### src/rtl/ctl_decode_stage.sv
// ID/EX control decode stage: decodes op/funct into the control bundle, holds it in a
// valid/ready register, sequences MULT/DIV occupancy of HI/LO and stalls HI/LO hazards.
module ctl_decode_stage #(
  parameter int unsigned MUL_LAT    = 4,
  parameter int unsigned DIV_LAT    = 32,
  parameter int unsigned CNT_W      = 6,
  parameter bit          ILLEGAL_EN = 1'b1
) (
  input  logic       clk,
  input  logic       reset,
  input  logic       instr_valid_i,
  input  logic [5:0] instr_op_ctl_i,
  input  logic [5:0] instr_funct_ctl_i,
  input  logic       flush_i,
  input  logic       ex_ready_i,
  output logic       stall_o,
  output logic       ctl_valid_o,
  output logic       reg_src_ctl_o,
  output logic       reg_dst_ctl_o,
  output logic       jump_ctl_o,
  output logic       branch_ctl_o,
  output logic       mem_read_ctl_o,
  output logic       mem_to_reg_ctl_o,
  output logic       mem_wr_ctl_o,
  output logic       reg_wr_ctl_o,
  output logic       sign_ext_ctl_o,
  output logic [5:0] alu_op_ctl_o,
  output logic [2:0] alu_src_ctl_o,
  output logic       illegal_o,
  output logic       md_start_o,
  output logic [1:0] md_op_o,
  output logic       md_busy_o
);

  localparam logic [5:0] OpRtype = 6'h00, OpRegimm = 6'h01, OpJ    = 6'h02, OpJal  = 6'h03;
  localparam logic [5:0] OpBeq   = 6'h04, OpBne    = 6'h05, OpBlez = 6'h06, OpBgtz = 6'h07;
  localparam logic [5:0] OpAddi  = 6'h08, OpAddiu  = 6'h09, OpSlti = 6'h0A, OpSltiu = 6'h0B;
  localparam logic [5:0] OpAndi  = 6'h0C, OpOri    = 6'h0D, OpXori = 6'h0E, OpLui  = 6'h0F;
  localparam logic [5:0] OpLb    = 6'h20, OpLh     = 6'h21, OpLw   = 6'h23, OpLbu  = 6'h24;
  localparam logic [5:0] OpLhu   = 6'h25, OpSb     = 6'h28, OpSh   = 6'h29, OpSw   = 6'h2B;

  localparam logic [5:0] FnSll  = 6'h00, FnSrl  = 6'h02, FnSra   = 6'h03, FnSllv  = 6'h04;
  localparam logic [5:0] FnSrlv = 6'h06, FnSrav = 6'h07, FnJr    = 6'h08, FnJalr  = 6'h09;
  localparam logic [5:0] FnSys  = 6'h0C, FnMfhi = 6'h10, FnMthi  = 6'h11, FnMflo  = 6'h12;
  localparam logic [5:0] FnMtlo = 6'h13, FnMult = 6'h18, FnMultu = 6'h19, FnDiv   = 6'h1A;
  localparam logic [5:0] FnDivu = 6'h1B, FnAdd  = 6'h20, FnAddu  = 6'h21, FnSub   = 6'h22;
  localparam logic [5:0] FnSubu = 6'h23, FnAnd  = 6'h24, FnOr    = 6'h25, FnXor   = 6'h26;
  localparam logic [5:0] FnNor  = 6'h27, FnSlt  = 6'h2A, FnSltu  = 6'h2B;

  localparam logic [5:0] AluAdd = 6'b000000, AluSub = 6'b000001, AluSll  = 6'b000010;
  localparam logic [5:0] AluSrl = 6'b000100, AluSra = 6'b000110, AluOr   = 6'b001000;
  localparam logic [5:0] AluAnd = 6'b010000, AluNor = 6'b011000, AluXor  = 6'b100000;
  localparam logic [5:0] AluSlt = 6'b101001, AluSltu = 6'b110001;

  localparam logic [2:0] SrcRf = 3'b000, SrcImm = 3'b001, SrcShamt = 3'b010, SrcZero = 3'b100;

  typedef struct packed {
    logic       reg_src;
    logic       reg_dst;
    logic       jump;
    logic       branch;
    logic       mem_read;
    logic       mem_to_reg;
    logic       mem_wr;
    logic       reg_wr;
    logic       sign_ext;
    logic [5:0] alu_op;
    logic [2:0] alu_src;
    logic       illegal;
    logic       is_md;
    logic [1:0] md_op;
  } ctl_t;

  ctl_t             w_dec, w_ctl_d, r_ctl;
  logic             w_hilo, w_bad, w_valid_d, r_valid;
  logic             w_accept, w_handoff, w_md_start;
  logic [CNT_W-1:0] w_cnt_d, r_cnt;

  // Combinational decode of the incoming op/funct into a control bundle.
  always_comb begin
    w_dec  = '0;
    w_hilo = 1'b0;
    w_bad  = 1'b0;
    unique case (instr_op_ctl_i)
      OpRtype: begin
        w_dec.reg_dst = 1'b1;
        w_dec.reg_wr  = 1'b1;
        unique case (instr_funct_ctl_i)
          FnSll:  begin w_dec.reg_src = 1'b1; w_dec.alu_op = AluSll; w_dec.alu_src = SrcShamt; end
          FnSrl:  begin w_dec.reg_src = 1'b1; w_dec.alu_op = AluSrl; w_dec.alu_src = SrcShamt; end
          FnSra:  begin w_dec.reg_src = 1'b1; w_dec.alu_op = AluSra; w_dec.alu_src = SrcShamt; end
          // Variable shifts take the amount from a register, so B stays on the rf port.
          FnSllv: begin w_dec.reg_src = 1'b1; w_dec.alu_op = AluSll; end
          FnSrlv: begin w_dec.reg_src = 1'b1; w_dec.alu_op = AluSrl; end
          FnSrav: begin w_dec.reg_src = 1'b1; w_dec.alu_op = AluSra; end
          FnJr, FnJalr: ;
          FnSys:  w_dec.reg_wr = 1'b0;
          FnMfhi, FnMthi, FnMflo, FnMtlo: w_hilo = 1'b1;
          FnMult, FnMultu, FnDiv, FnDivu: begin
            w_hilo       = 1'b1;
            w_dec.is_md  = 1'b1;
            w_dec.md_op  = instr_funct_ctl_i[1:0];
          end
          FnAdd, FnAddu: w_dec.alu_op = AluAdd;
          FnSub, FnSubu: w_dec.alu_op = AluSub;
          FnAnd:  w_dec.alu_op = AluAnd;
          FnOr:   w_dec.alu_op = AluOr;
          FnXor:  w_dec.alu_op = AluXor;
          FnNor:  w_dec.alu_op = AluNor;
          FnSlt:  w_dec.alu_op = AluSlt;
          FnSltu: w_dec.alu_op = AluSltu;
          default: w_bad = 1'b1;
        endcase
      end
      OpRegimm: begin
        w_dec.branch = 1'b1; w_dec.sign_ext = 1'b1; w_dec.alu_op = AluSub; w_dec.alu_src = SrcZero;
      end
      OpJ:   w_dec.jump = 1'b1;
      OpJal: begin w_dec.jump = 1'b1; w_dec.reg_wr = 1'b1; end
      OpBeq, OpBne: begin w_dec.branch = 1'b1; w_dec.sign_ext = 1'b1; w_dec.alu_op = AluSub; end
      OpBlez, OpBgtz: begin w_dec.branch = 1'b1; w_dec.sign_ext = 1'b1; w_dec.alu_src = SrcZero; end
      OpAddi, OpAddiu, OpSlti, OpSltiu, OpAndi, OpOri, OpXori, OpLui: begin
        w_dec.alu_src  = SrcImm;
        w_dec.reg_wr   = 1'b1;
        w_dec.sign_ext = 1'b1;
        unique case (instr_op_ctl_i)
          OpSlti:  w_dec.alu_op = AluSlt;
          OpSltiu: w_dec.alu_op = AluSltu;
          OpAndi:  begin w_dec.alu_op = AluAnd; w_dec.sign_ext = 1'b0; end
          OpOri:   begin w_dec.alu_op = AluOr;  w_dec.sign_ext = 1'b0; end
          OpXori:  begin w_dec.alu_op = AluXor; w_dec.sign_ext = 1'b0; end
          default: w_dec.alu_op = AluAdd;
        endcase
      end
      OpLb, OpLh, OpLw, OpLbu, OpLhu: begin
        w_dec.mem_read = 1'b1; w_dec.mem_to_reg = 1'b1; w_dec.reg_wr = 1'b1;
        w_dec.sign_ext = 1'b1; w_dec.alu_src = SrcImm;
      end
      OpSb, OpSh, OpSw: begin
        w_dec.mem_wr = 1'b1; w_dec.sign_ext = 1'b1; w_dec.alu_src = SrcImm;
      end
      default: w_bad = 1'b1;
    endcase
    // Undecodable: squash every side effect so EX treats it as a bubble plus a flag.
    if (w_bad) begin
      w_dec         = '0;
      w_dec.illegal = ILLEGAL_EN;
      w_hilo        = 1'b0;
    end
  end

  // Handshake: hold while EX is stalled, HI/LO consumers wait for the MULT/DIV unit.
  always_comb begin
    stall_o    = (r_valid & ~ex_ready_i) |
                 (instr_valid_i & w_hilo & ((r_cnt != '0) | (r_valid & r_ctl.is_md)));
    w_accept   = instr_valid_i & ~stall_o & ~flush_i;
    w_handoff  = r_valid & ex_ready_i;
    w_md_start = w_handoff & r_ctl.is_md & ~flush_i;
  end

  // Next state of the stage register; flush wins, and empty slots are zeroed.
  always_comb begin
    w_valid_d = r_valid;
    w_ctl_d   = r_ctl;
    if (flush_i) begin
      w_valid_d = 1'b0;
      w_ctl_d   = '0;
    end else if (w_accept) begin
      w_valid_d = 1'b1;
      w_ctl_d   = w_dec;
    end else if (w_handoff) begin
      w_valid_d = 1'b0;
      w_ctl_d   = '0;
    end
  end

  // Occupancy counter: loads on handoff of a MULT/DIV, otherwise runs down to zero.
  always_comb begin
    w_cnt_d = r_cnt;
    if (w_md_start) begin
      w_cnt_d = r_ctl.md_op[1] ? CNT_W'(DIV_LAT) : CNT_W'(MUL_LAT);
    end else if (r_cnt != '0) begin
      w_cnt_d = r_cnt - CNT_W'(1);
    end
  end

  // Stage register and sequencer state.
  always_ff @(posedge clk or posedge reset) begin
    if (reset) begin
      r_valid <= 1'b0;
      r_ctl   <= '0;
      r_cnt   <= '0;
    end else begin
      r_valid <= w_valid_d;
      r_ctl   <= w_ctl_d;
      r_cnt   <= w_cnt_d;
    end
  end

  // Registered outputs.
  always_comb begin
    ctl_valid_o      = r_valid;
    reg_src_ctl_o    = r_ctl.reg_src;
    reg_dst_ctl_o    = r_ctl.reg_dst;
    jump_ctl_o       = r_ctl.jump;
    branch_ctl_o     = r_ctl.branch;
    mem_read_ctl_o   = r_ctl.mem_read;
    mem_to_reg_ctl_o = r_ctl.mem_to_reg;
    mem_wr_ctl_o     = r_ctl.mem_wr;
    reg_wr_ctl_o     = r_ctl.reg_wr;
    sign_ext_ctl_o   = r_ctl.sign_ext;
    alu_op_ctl_o     = r_ctl.alu_op;
    alu_src_ctl_o    = r_ctl.alu_src;
    illegal_o        = r_ctl.illegal;
    md_start_o       = w_md_start;
    md_op_o          = w_md_start ? r_ctl.md_op : 2'b00;
    md_busy_o        = (r_cnt != '0);
  end

endmodule

### config.mk
export PLATFORM = asap7
export DESIGN_NAME = ctl_decode_stage
export DESIGN_NICKNAME = d
export VERILOG_FILES = /design/src/rtl/ctl_decode_stage.sv
export SDC_FILE = /design/constraint.sdc
export NUM_CORES = 1
export LEC_CHECK = 0
export ABC_AREA = 1
export BUFFER_PORTS_ARGS = -buffer_cell BUFx2_ASAP7_75t_R
export CORE_ASPECT_RATIO = 1.75
export CORE_MARGIN = 1
export CORE_UTILIZATION = 51
export CORNER = BC
export DETAILED_ROUTE_END_ITERATION = 10
export GPL_TIMING_DRIVEN = 0
export HOLD_SLACK_MARGIN = 12.0
export PLACE_DENSITY_LB_ADDON = 0.08
export SYNTH_ARGS = -nofsm -noshare
export SYNTH_HDL_FRONTEND = slang
export SYNTH_SLANG_ARGS = --single-unit
### constraint.sdc
# times in ps, capacitances in fF
create_clock -name clk -period 210 [get_ports clk]
set_input_delay 10.5 -clock clk [delete_from_list [all_inputs] [get_ports clk]]
set_output_delay 10.5 -clock clk [all_outputs]
set_load 1 [all_outputs]
Word-level counts from Yosys, hierarchy flattened
Index checks and enable logic that the tools add are counted.

Latch bits: 0. Flip-flop bits (word level): 29. ROM bits: 0. Input port bits: 17. Output and inout port bits: 25. Memories: 0. Bits in writable memories: 0.

Add/subtract/negate cells: 1. Bitwise logic cells: 14. Multipliers: 0. Multiplexer cells: 33. Div/mod/pow operators: 0. Order comparisons: 0. Reduce and logical (&&, ||, !) cells: 26. Shift operators: 0. Equal/unequal tests: 49.

Operator list (count): 6-bit equality test (second input constant) (18); 22-bit two-way mux (4); 6-bit by 4-bit equality test with 1-bit output (second input constant) (11); 6-bit one-hot mux with 10 select lines (1); 6-bit by 5-bit equality test with 1-bit output (second input constant) (8); 6-bit by 3-bit equality test with 1-bit output (second input constant) (7); 6-bit one-hot mux with 5 select lines (1); 27-bit OR reduction (1); 6-bit by 2-bit equality test with 1-bit output (second input constant) (4); 23-bit OR reduction (1); 6-bit two-way mux (3); 6-bit one-hot mux with 3 select lines (1); 16-bit OR reduction (1); 8-bit OR reduction (2); 3-bit OR reduction (5); 14-bit OR reduction (1); 1-bit two-way mux (13); 13-bit OR reduction (1); 6-bit logical NOT (2); 2-bit OR reduction (5); 5-bit OR reduction (2); 1-bit bitwise AND (9); 3-bit one-hot mux with 3 select lines (1); 2-bit two-way mux (4); other kinds (11) (17).

Logic depth before layout (Yosys ltp)
Gate-level depths: netlist (run 1).

Depth in word-level cells: 13. Gate-level depth with buffers: 11. Gate-level depth less buffers: 10.

Least setup slack after synthesis (run 1)
OpenSTA, ideal clock, no wires.

Kind: flip-flop to flip-flop. Start point: register r_cnt[0]. End point: register r_ctl, in the netlist alu_op_ctl_o[0]. Data arrival time: 196.4 ps. Clock period less this slack: 212.0 ps. Buffers on the path: 1. Slack: -2.0 ps. Stages on the path, launching flop included: 9. Library setup time: 15.6 ps. Cell sequence: DFFASRHQNx1 > NAND2x2 > NOR3x1 > NAND3x1 > AOI21x1 > AOI21x1 > INVx5 > BUFx12f > OAI22x1.

Word-level cells in the longest chain between the ends: 9. Elaborated cells on any way between the ends: 10. Classes of those cells: 2 x mux; 6 x bitwise; 2 x reduce/logical.

Ends and longest elaborated chain: start, declared (RTL line 77) `logic [CNT_W-1:0] w_cnt_d, r_cnt;`; start signal, assigned (RTL line 196) `r_cnt <= w_cnt_d;`; 6-bit nonzero test (*) (RTL line 155) `(instr_valid_i & w_hilo & ((r_cnt != '0) | (r_valid & r_ctl.is_md)));`; 1-bit OR (*) (RTL line 155); 1-bit bitwise AND (*) (RTL line 155); 1-bit OR (*) (RTL line 154) `stall_o = (r_valid & ~ex_ready_i) |`; 1-bit inverter (*) (RTL line 156) `w_accept = instr_valid_i & ~stall_o & ~flush_i;`; 1-bit bitwise AND (*) (2 in a row) (RTL line 156); 22-bit two-way mux (RTL line 168) `end else if (w_accept) begin`; 22-bit two-way mux (RTL line 165) `if (flush_i) begin`; end signal, assigned (RTL line 195) `r_ctl <= w_ctl_d;`; end, declared (RTL line 74) `ctl_t w_dec, w_ctl_d, r_ctl;`.

Every way passes the cells marked *; elsewhere a longest branch is shown, timed or not. A chain may end at the register's enable or synchronous reset.

Worst setup path after layout (run 1)
Start point: register r_cnt[0]. End point: register r_ctl, in the netlist alu_op_ctl_o[2].

The elaborated chain is that of the path after synthesis.

==> metrics.log, run 1 <==
INFO  metric final_util = 68.1%
INFO  metric ys_top_cells_by_count = INVx1, NOR2x1, NAND2x1
INFO  metric critical_path_class = flip-flop to flip-flop
INFO  metric power.total = 0.489 mW
INFO  metric max_slew.worst_pin.slew = 168 ps
INFO  metric totalWireLength = 558 um
INFO  metric rsz0062_at_grt = false
INFO  metric tritoncts_clock_tree = done
INFO  metric die-width = 7.90 um
INFO  metric worst_skew_pair.late_latency = 39 ps
INFO  metric crit-reg2reg-launch = r_cnt[0]
INFO  metric numPortBuffers = 37
INFO  metric fp-row-count = 37
INFO  metric finClkSkew = 3.47 ps
INFO  metric drt_pass1_iterations = 2
INFO  metric cts_max_level = 1
INFO  metric yosys.area_share.adder = 0%
INFO  metric buffer_type_at_the_clock_tree_root = BUFx2
INFO  metric timing.critical_path.to_type = flip-flop
INFO  metric first_pass_grt_wire_length = 956 um
INFO  metric setup_slack_at_placement = -18.6 ps
INFO  metric timing.final.crit_period = 201 ps
INFO  metric clock.fmax = 4970 MHz
INFO  metric timing.reg2reg.setup_slack = 9 ps
INFO  metric postSynthRegisterBits = 28
INFO  metric die-area = 97.3 um2
INFO  metric synth_simple_gate_area_share = 31.7%
INFO  metric grt_max_degree = 29
INFO  metric fin_setup_tns = 0 ps
INFO  metric post-synth-top-area-cell = DFFASRHQNx1
INFO  metric detail_route.drc_violations = 0
INFO  metric synthesized_instance_count = 253
INFO  metric routedWlPerCell = 1.31 um
INFO  metric leakage = 20.5 nW
INFO  metric multi_input_area = 16.2 um2
INFO  metric netlist.area_leader.share = 34.2%
INFO  metric avgViaCountPerCell = 5.20
INFO  metric antenna_cells = 0
INFO  metric post_synth_main_area_contributors = DFFASRHQNx1, NOR2x1, NAND2x1
INFO  metric regToRegEndpoint = alu_op_ctl_o[2]
INFO  metric numCtsBuffers = 3
INFO  metric placeableCoreArea = 58.3 um2
INFO  metric cts_num_sinks = 28
INFO  metric post_synth_num_cell_types = 29
INFO  metric wl_m4 = 28 um
INFO  metric period_share = 95.7%
INFO  metric critical_path.startpoint = r_cnt[0]
INFO  metric run_status = complete, no violations
INFO  metric timing_max_transition_violations_final = 0
INFO  metric yosys.cell_count.top_type = INVx1
INFO  metric hold_violations = 0
INFO  metric combinational_family_with_the_most_area_after_synthesis = simple AND/OR/NAND/NOR gates
INFO  metric ys_seq_area_share = 34.2%
INFO  metric ios = 42
INFO  metric detail_route.wirelength.m2 = 181 um
INFO  metric routed-via-count = 2,217
INFO  metric grt_usage = 7.69%
INFO  metric power_density = 12,300 nW/um2
INFO  metric place.gp.congestion = 0.491
INFO  metric ys_flop_type = DFFASRHQNx1
INFO  metric m3RoutedLength = 314 um
INFO  metric post_synth_instance_area = 31.0 um2
INFO  metric crit_path_launch_type = flip-flop
INFO  metric setup_slack = 8.95 ps
INFO  metric number_of_violations_of_the_max_capacitance_limit = 0
INFO  metric worst_voltage_drop_across_the_vdd_grid = 9460 uV
INFO  metric number_of_global_route_vias_before_repair = 2,268
INFO  metric synth-async-reset-ratio = 100%
INFO  metric syn_area_per_cell = 0.123 um2
INFO  metric post_synth_xor_area_fraction = 0%
INFO  metric clock_pin_transition_on_the_worst_setup_and_hold_timing_paths = 34 ps
INFO  metric data_arrival_at_the_endpoint_of_the_critical_path = 227 ps
INFO  metric layout-drive-gt1-share = 33.0%
INFO  metric cts_resized = 0
INFO  metric area_delta_synth_final = 28.0%
INFO  metric detail_route.iter0.violations = 45
INFO  metric worst_ep_required_time = 236 ps
INFO  metric start_util = 53.3%
INFO  metric synth_compound_gate_area_share = 20.6%
INFO  metric worstRegToRegCells = 8
INFO  metric drt.antenna.violating_nets = 0
INFO  metric yosysWarnings = 1
INFO  metric maximum_buffer_depth_of_the_clock_tree = 2
INFO  metric die_height = 12.3 um
INFO  metric hold_path.class = primary input to flip-flop
INFO  metric nets = 370
INFO  metric crit_path_end = alu_op_ctl_o[2]
INFO  metric worst-path-max-fanout = 5
INFO  metric post-dp-hpwl = 460 um
INFO  metric timing.final.setup_violations = 0
INFO  metric slew_headroom = 47.5%
INFO  metric grt.overflow.total = 0
INFO  metric seq_area = 10.6 um2
INFO  metric fillerInstances = 372
where the power goes:
group	leakage [nW]	internal (mW)	switching (mW)
Combinational	17.4	0.106	0.118
Clock	0.179	0.0226	0.0614
Sequential	2.89	0.159	0.0214
Total	20.5	0.288	0.201
cell type report:
type / instances / area share (%)
multi-input cells: 151 / 40.9
flip-flops and latches: 28 / 26.7
well taps: 74 / 5.44
clock inverters: 1 / 0.184
tie cells: 28 / 3.08
inverters: 57 / 6.46
plain buffers: 16 / 3.97
clock buffers: 3 / 0.551
repair buffers: 68 / 12.7
stage by stage:
stage / hold slack, ps / area [um2] / std cells
detailed placement: 33.4 / 37.1 / 391
floorplan: 17.9 / 32.2 / 280
finish: 13.6 / 39.7 / 426
global placement: 33.4 / 37.1 / 391
CTS: 13.0 / 39.4 / 423
global route: 13.9 / 39.7 / 426
state kept, by name (all words and copies together), names as in the netlist:
signal,flops
r_ctl,3
jump_ctl_o,1
reg_dst_ctl_o,1
reg_src_ctl_o,1
illegal_o,1
alu_src_ctl_o,3
reg_wr_ctl_o,1
r_cnt,6
ctl_valid_o,1
mem_read_ctl_o,1
sign_ext_ctl_o,1
branch_ctl_o,1
mem_wr_ctl_o,1
alu_op_ctl_o,6
cells by family after synthesis:
kind of cell | after synthesis
other | 1
AO/OA/AOI/OAI | 54
flip-flops | 28
AND/OR/NAND/NOR | 97
buffers and inverters | 73
how the worst min path moves through the flow:
stage	cells after the start	endpoint	start	slack (ps)
after floorplan	2	jump_ctl_o	instr_op_ctl_i[3]	18
after CTS	5	mem_wr_ctl_o	instr_op_ctl_i[5]	13
after global placement	3	jump_ctl_o	instr_op_ctl_i[2]	33
after global routing	5	illegal_o	instr_op_ctl_i[5]	14
final	5	illegal_o	instr_op_ctl_i[5]	14
after detailed placement	3	jump_ctl_o	instr_op_ctl_i[2]	33
per-layer routing:
layer  share of wire, %  GRT usage [%]
M2                   32           14.1
M3                   56           18.2
M4                  5.0           1.06
M5                  5.9           3.52
M6                    0              0
M7                    0              0
critical path, cell delays in order, from the launching register on:
cell and delay (ps):
DFFASRHQNx1 56, NAND2x2 20, NOR3x1 17, NAND3x1 14, AOI21x1 16, AOI21x1 23, BUFx3 24, NAND2x1 10
OAI21x1 6
placed cells by master (no fill, tap or decap), types with 4 or more instances in the layout:
cell	Yosys	final
AND3x1	8	8
INVx1	55	55
AND2x2	8	8
BUFx3	0	6
AOI21x1	5	5
NOR2x1	32	32
OA21x2	4	4
OA211x2	6	6
AO21x1	9	9
OAI21x1	18	18
NAND3x1	7	7
BUFx2	12	77
DFFASRHQNx1	28	28
OAI22x1	7	7
NAND2x1	29	29
TIEHIx1	1	28
what timing repair did:
action / CTS / global route
setup endpoints to repair: 21 / 7
setup buffers: 3 / 3
hold buffers: 25 / 0
hold endpoints to repair: 34 / 0
pin swaps: 2 / 2
(Power assumes the default switching activity.)
==> run 2: changes to the inputs <==
Settings changed: BUFFER_PORTS_ARGS -buffer_cell BUFx2_ASAP7_75t_R to unset, CORE_UTILIZATION 51 to 57, DONT_BUFFER_PORTS set to 1.
==> run 2 against run 1 <==
  * Final area shrank 3.2%
  * Largest power group unchanged
  * Wire length shrank 0.54%
  * Final cell count shrank 4.9%
  * Highest routed layer unchanged
  * Die area shrank 8.4%
  * First-iteration DRC count shrank 27%
==> metrics.log, run 2 (same netlist as run 1, synthesis figures left out) <==
INFO  metric power.total = 0.493 mW (was 0.489 mW)
INFO  metric grt_max_degree = 25 (was 29)
INFO  metric grt.overflow.total = 0 (unchanged)
INFO  metric ios = 42 (unchanged)
INFO  metric layout-drive-gt1-share = 29.6% (was 33.0%)
INFO  metric timing.final.setup_violations = 0 (unchanged)
INFO  metric worst-path-max-fanout = 5 (unchanged)
INFO  metric rsz0062_at_grt = false (unchanged)
INFO  metric first_pass_grt_wire_length = 961 um (was 956 um)
INFO  metric final_common_cell = BUFx2 (unchanged)
INFO  metric worst_voltage_drop_across_the_vdd_grid = 7520 uV (was 9460 uV)
INFO  metric start_util = 59.6% (was 53.3%)
INFO  metric timing.final.crit_period = 201 ps (about the same)
INFO  metric period_share = 95.9% (was 95.7%)
INFO  metric maximum_buffer_depth_of_the_clock_tree = 2 (unchanged)
INFO  metric cts_num_sinks = 28 (unchanged)
INFO  metric run_status = complete, no violations (unchanged)
INFO  metric avgViaCountPerCell = 5.49 (was 5.20)
INFO  metric die-area = 89.1 um2 (was 97.3 um2)
INFO  metric drt_pass1_iterations = 2 (unchanged)
INFO  metric die_height = 11.8 um (was 12.3 um)
INFO  metric most-common-layout-cells = BUFx2, INVx1, NOR2x1 (unchanged)
INFO  metric numPortBuffers = 0 (was 37)
INFO  metric critical_path_class = flip-flop to flip-flop (unchanged)
INFO  metric numCtsBuffers = 3 (unchanged)
INFO  metric hold_end = jump_ctl_o (was illegal_o)
INFO  metric regToRegEndpoint = reg_src_ctl_o (was alu_op_ctl_o[2])
INFO  metric placeableCoreArea = 52.1 um2 (was 58.3 um2)
INFO  metric hold_path.class = primary input to flip-flop (unchanged)
INFO  metric detail_route.iter0.violations = 33 (was 45)
INFO  metric finClkSkew = 4.06 ps (was 3.47 ps)
INFO  metric timing.reg2reg.setup_slack = 9 ps (about the same)
INFO  metric grt_usage = 8.05% (was 7.69%)
INFO  metric buffer_type_at_the_clock_tree_root = BUFx2 (unchanged)
INFO  metric drt.antenna.violating_nets = 0 (unchanged)
INFO  metric worst_skew_pair.late_latency = 38 ps (was 39 ps)
INFO  metric crit-reg2reg-launch = r_cnt[1] (was r_cnt[0])
INFO  metric number_of_violations_of_the_max_capacitance_limit = 0 (unchanged)
INFO  metric routed-via-count = 2,225 (was 2,217)
INFO  metric die-width = 7.58 um (was 7.90 um)
INFO  metric slew_headroom = 54.4% (was 47.5%)
INFO  metric min_from = instr_op_ctl_i[2] (was instr_op_ctl_i[5])
INFO  metric leakage = 19.6 nW (was 20.5 nW)
INFO  metric dpl_cell_area = 34.2 um2 (was 37.1 um2)
INFO  metric fp-row-count = 35 (was 37)
INFO  metric detail_route.drc_violations = 0 (unchanged)
INFO  metric area_delta_synth_final = 23.9% (was 28.0%)
INFO  metric design_area = 38.4 um2 (was 39.7 um2)
INFO  metric data_arrival_at_the_endpoint_of_the_critical_path = 227 ps (about the same)
INFO  metric place.gp.congestion = 0.509 (was 0.491)
INFO  metric tritoncts_clock_tree = done (unchanged)
INFO  metric setup_slack_at_placement = -18.8 ps (was -18.6 ps)
INFO  metric cts_max_level = 1 (unchanged)
INFO  metric hold_depth = 5 (unchanged)
INFO  metric hold_violations = 0 (unchanged)
INFO  metric max_slew.worst_pin.slew = 146 ps (was 168 ps)
INFO  metric timing_max_transition_violations_final = 0 (unchanged)
INFO  metric post-dp-hpwl = 445 um (was 460 um)
INFO  metric number_of_global_route_vias_before_repair = 2,241 (was 2,268)
INFO  metric final_util = 73.9% (was 68.1%)
INFO  metric timing.critical_path.to_type = flip-flop (unchanged)
INFO  metric clock_pin_transition_on_the_worst_setup_and_hold_timing_paths = 33 ps (was 34 ps)
INFO  metric worstRegToRegCells = 8 (unchanged)
INFO  metric antenna_cells = 0 (unchanged)
INFO  metric routedWlPerCell = 1.37 um (was 1.31 um)
INFO  metric power_density = 12,800 nW/um2 (was 12,300 nW/um2)
INFO  metric crit_path_launch_type = flip-flop (unchanged)
INFO  metric nets = 353 (was 370)
INFO  metric totalWireLength = 555 um (was 558 um)
INFO  metric clock.fmax = 4970 MHz (about the same)
INFO  metric worst_ep_required_time = 235 ps (was 236 ps)
INFO  metric setup_slack = 8.64 ps (was 8.95 ps)
## run 2: worst max path at each step
stage | from | slack, ps | to
global placement | r_cnt[0] | -17 | sign_ext_ctl_o
global route | r_cnt[1] | 0.8 | alu_op_ctl_o[1]
finish | r_cnt[1] | 9 | reg_src_ctl_o
detailed placement | r_cnt[0] | -19 | sign_ext_ctl_o
floorplan | r_cnt[0] | -1 | alu_op_ctl_o[0]
CTS | r_cnt[1] | 8 | alu_op_ctl_o[1]
## run 2: worst max-delay path, cell delays in order, from the launching register on
cell         delay, ps
DFFASRHQNx1         54
NAND2x2             21
NOR3x1              18
NAND3x1             14
AOI21x1             16
AOI21x1             24
BUFx3               24
NAND2x1              9
OAI21x1              6
## run 2: area by class of cell
| type | instances | area, um2 |
|---|---|---|
| Tie cell | 28 | 1.22 |
| Fill cell | 319 | 13.6 |
| Inverter | 57 | 2.58 |
| Timing Repair Buffer | 51 | 3.79 |
| Clock buffer | 4 | 0.394 |
| Tap cell | 70 | 2.04 |
| Sequential cell | 28 | 10.6 |
| Buffer | 16 | 1.57 |
| Multi-Input combinational cell | 151 | 16.2 |
## run 2: timing repair
action | CTS | global route
endpoints found under the setup margin | 21 | 0
setup buffers | 5 | 0
hold buffers | 46 | 0
hold endpoints to repair | 51 | 0
resized for setup | 1 | 0
## run 2: stage by stage
| step | hold WS [ps] | instances | TNS [ps] |
|---|---|---|---|
| CTS | 12.9 | 405 | 0 |
| detailed placement | 19.7 | 350 | -248 |
| global route | 12.9 | 405 | 0 |
| finish | 14.0 | 405 | 0 |
| global placement | 19.8 | 350 | -231 |
| floorplan | 17.9 | 280 | -9.20 |
## run 2: per-layer routing
| metal | wire, um | GRT usage, % | part of all wire [%] |
|---|---|---|---|
| M7 | 0 | 0 | 0 |
| M6 | 0 | 0 | 0 |
| M5 | 25 | 2.44 | 4.5 |
| M4 | 23 | 1.20 | 4.1 |
| M3 | 327 | 20.1 | 59 |
| M2 | 179 | 14.6 | 32 |
## run 2: power by group
part           leakage (nW)  switching, mW  internal (mW)
clock                 0.283         0.0583         0.0412
sequential             2.89         0.0200          0.159
combinational          16.4          0.118         0.0965
total                  19.6          0.197          0.297
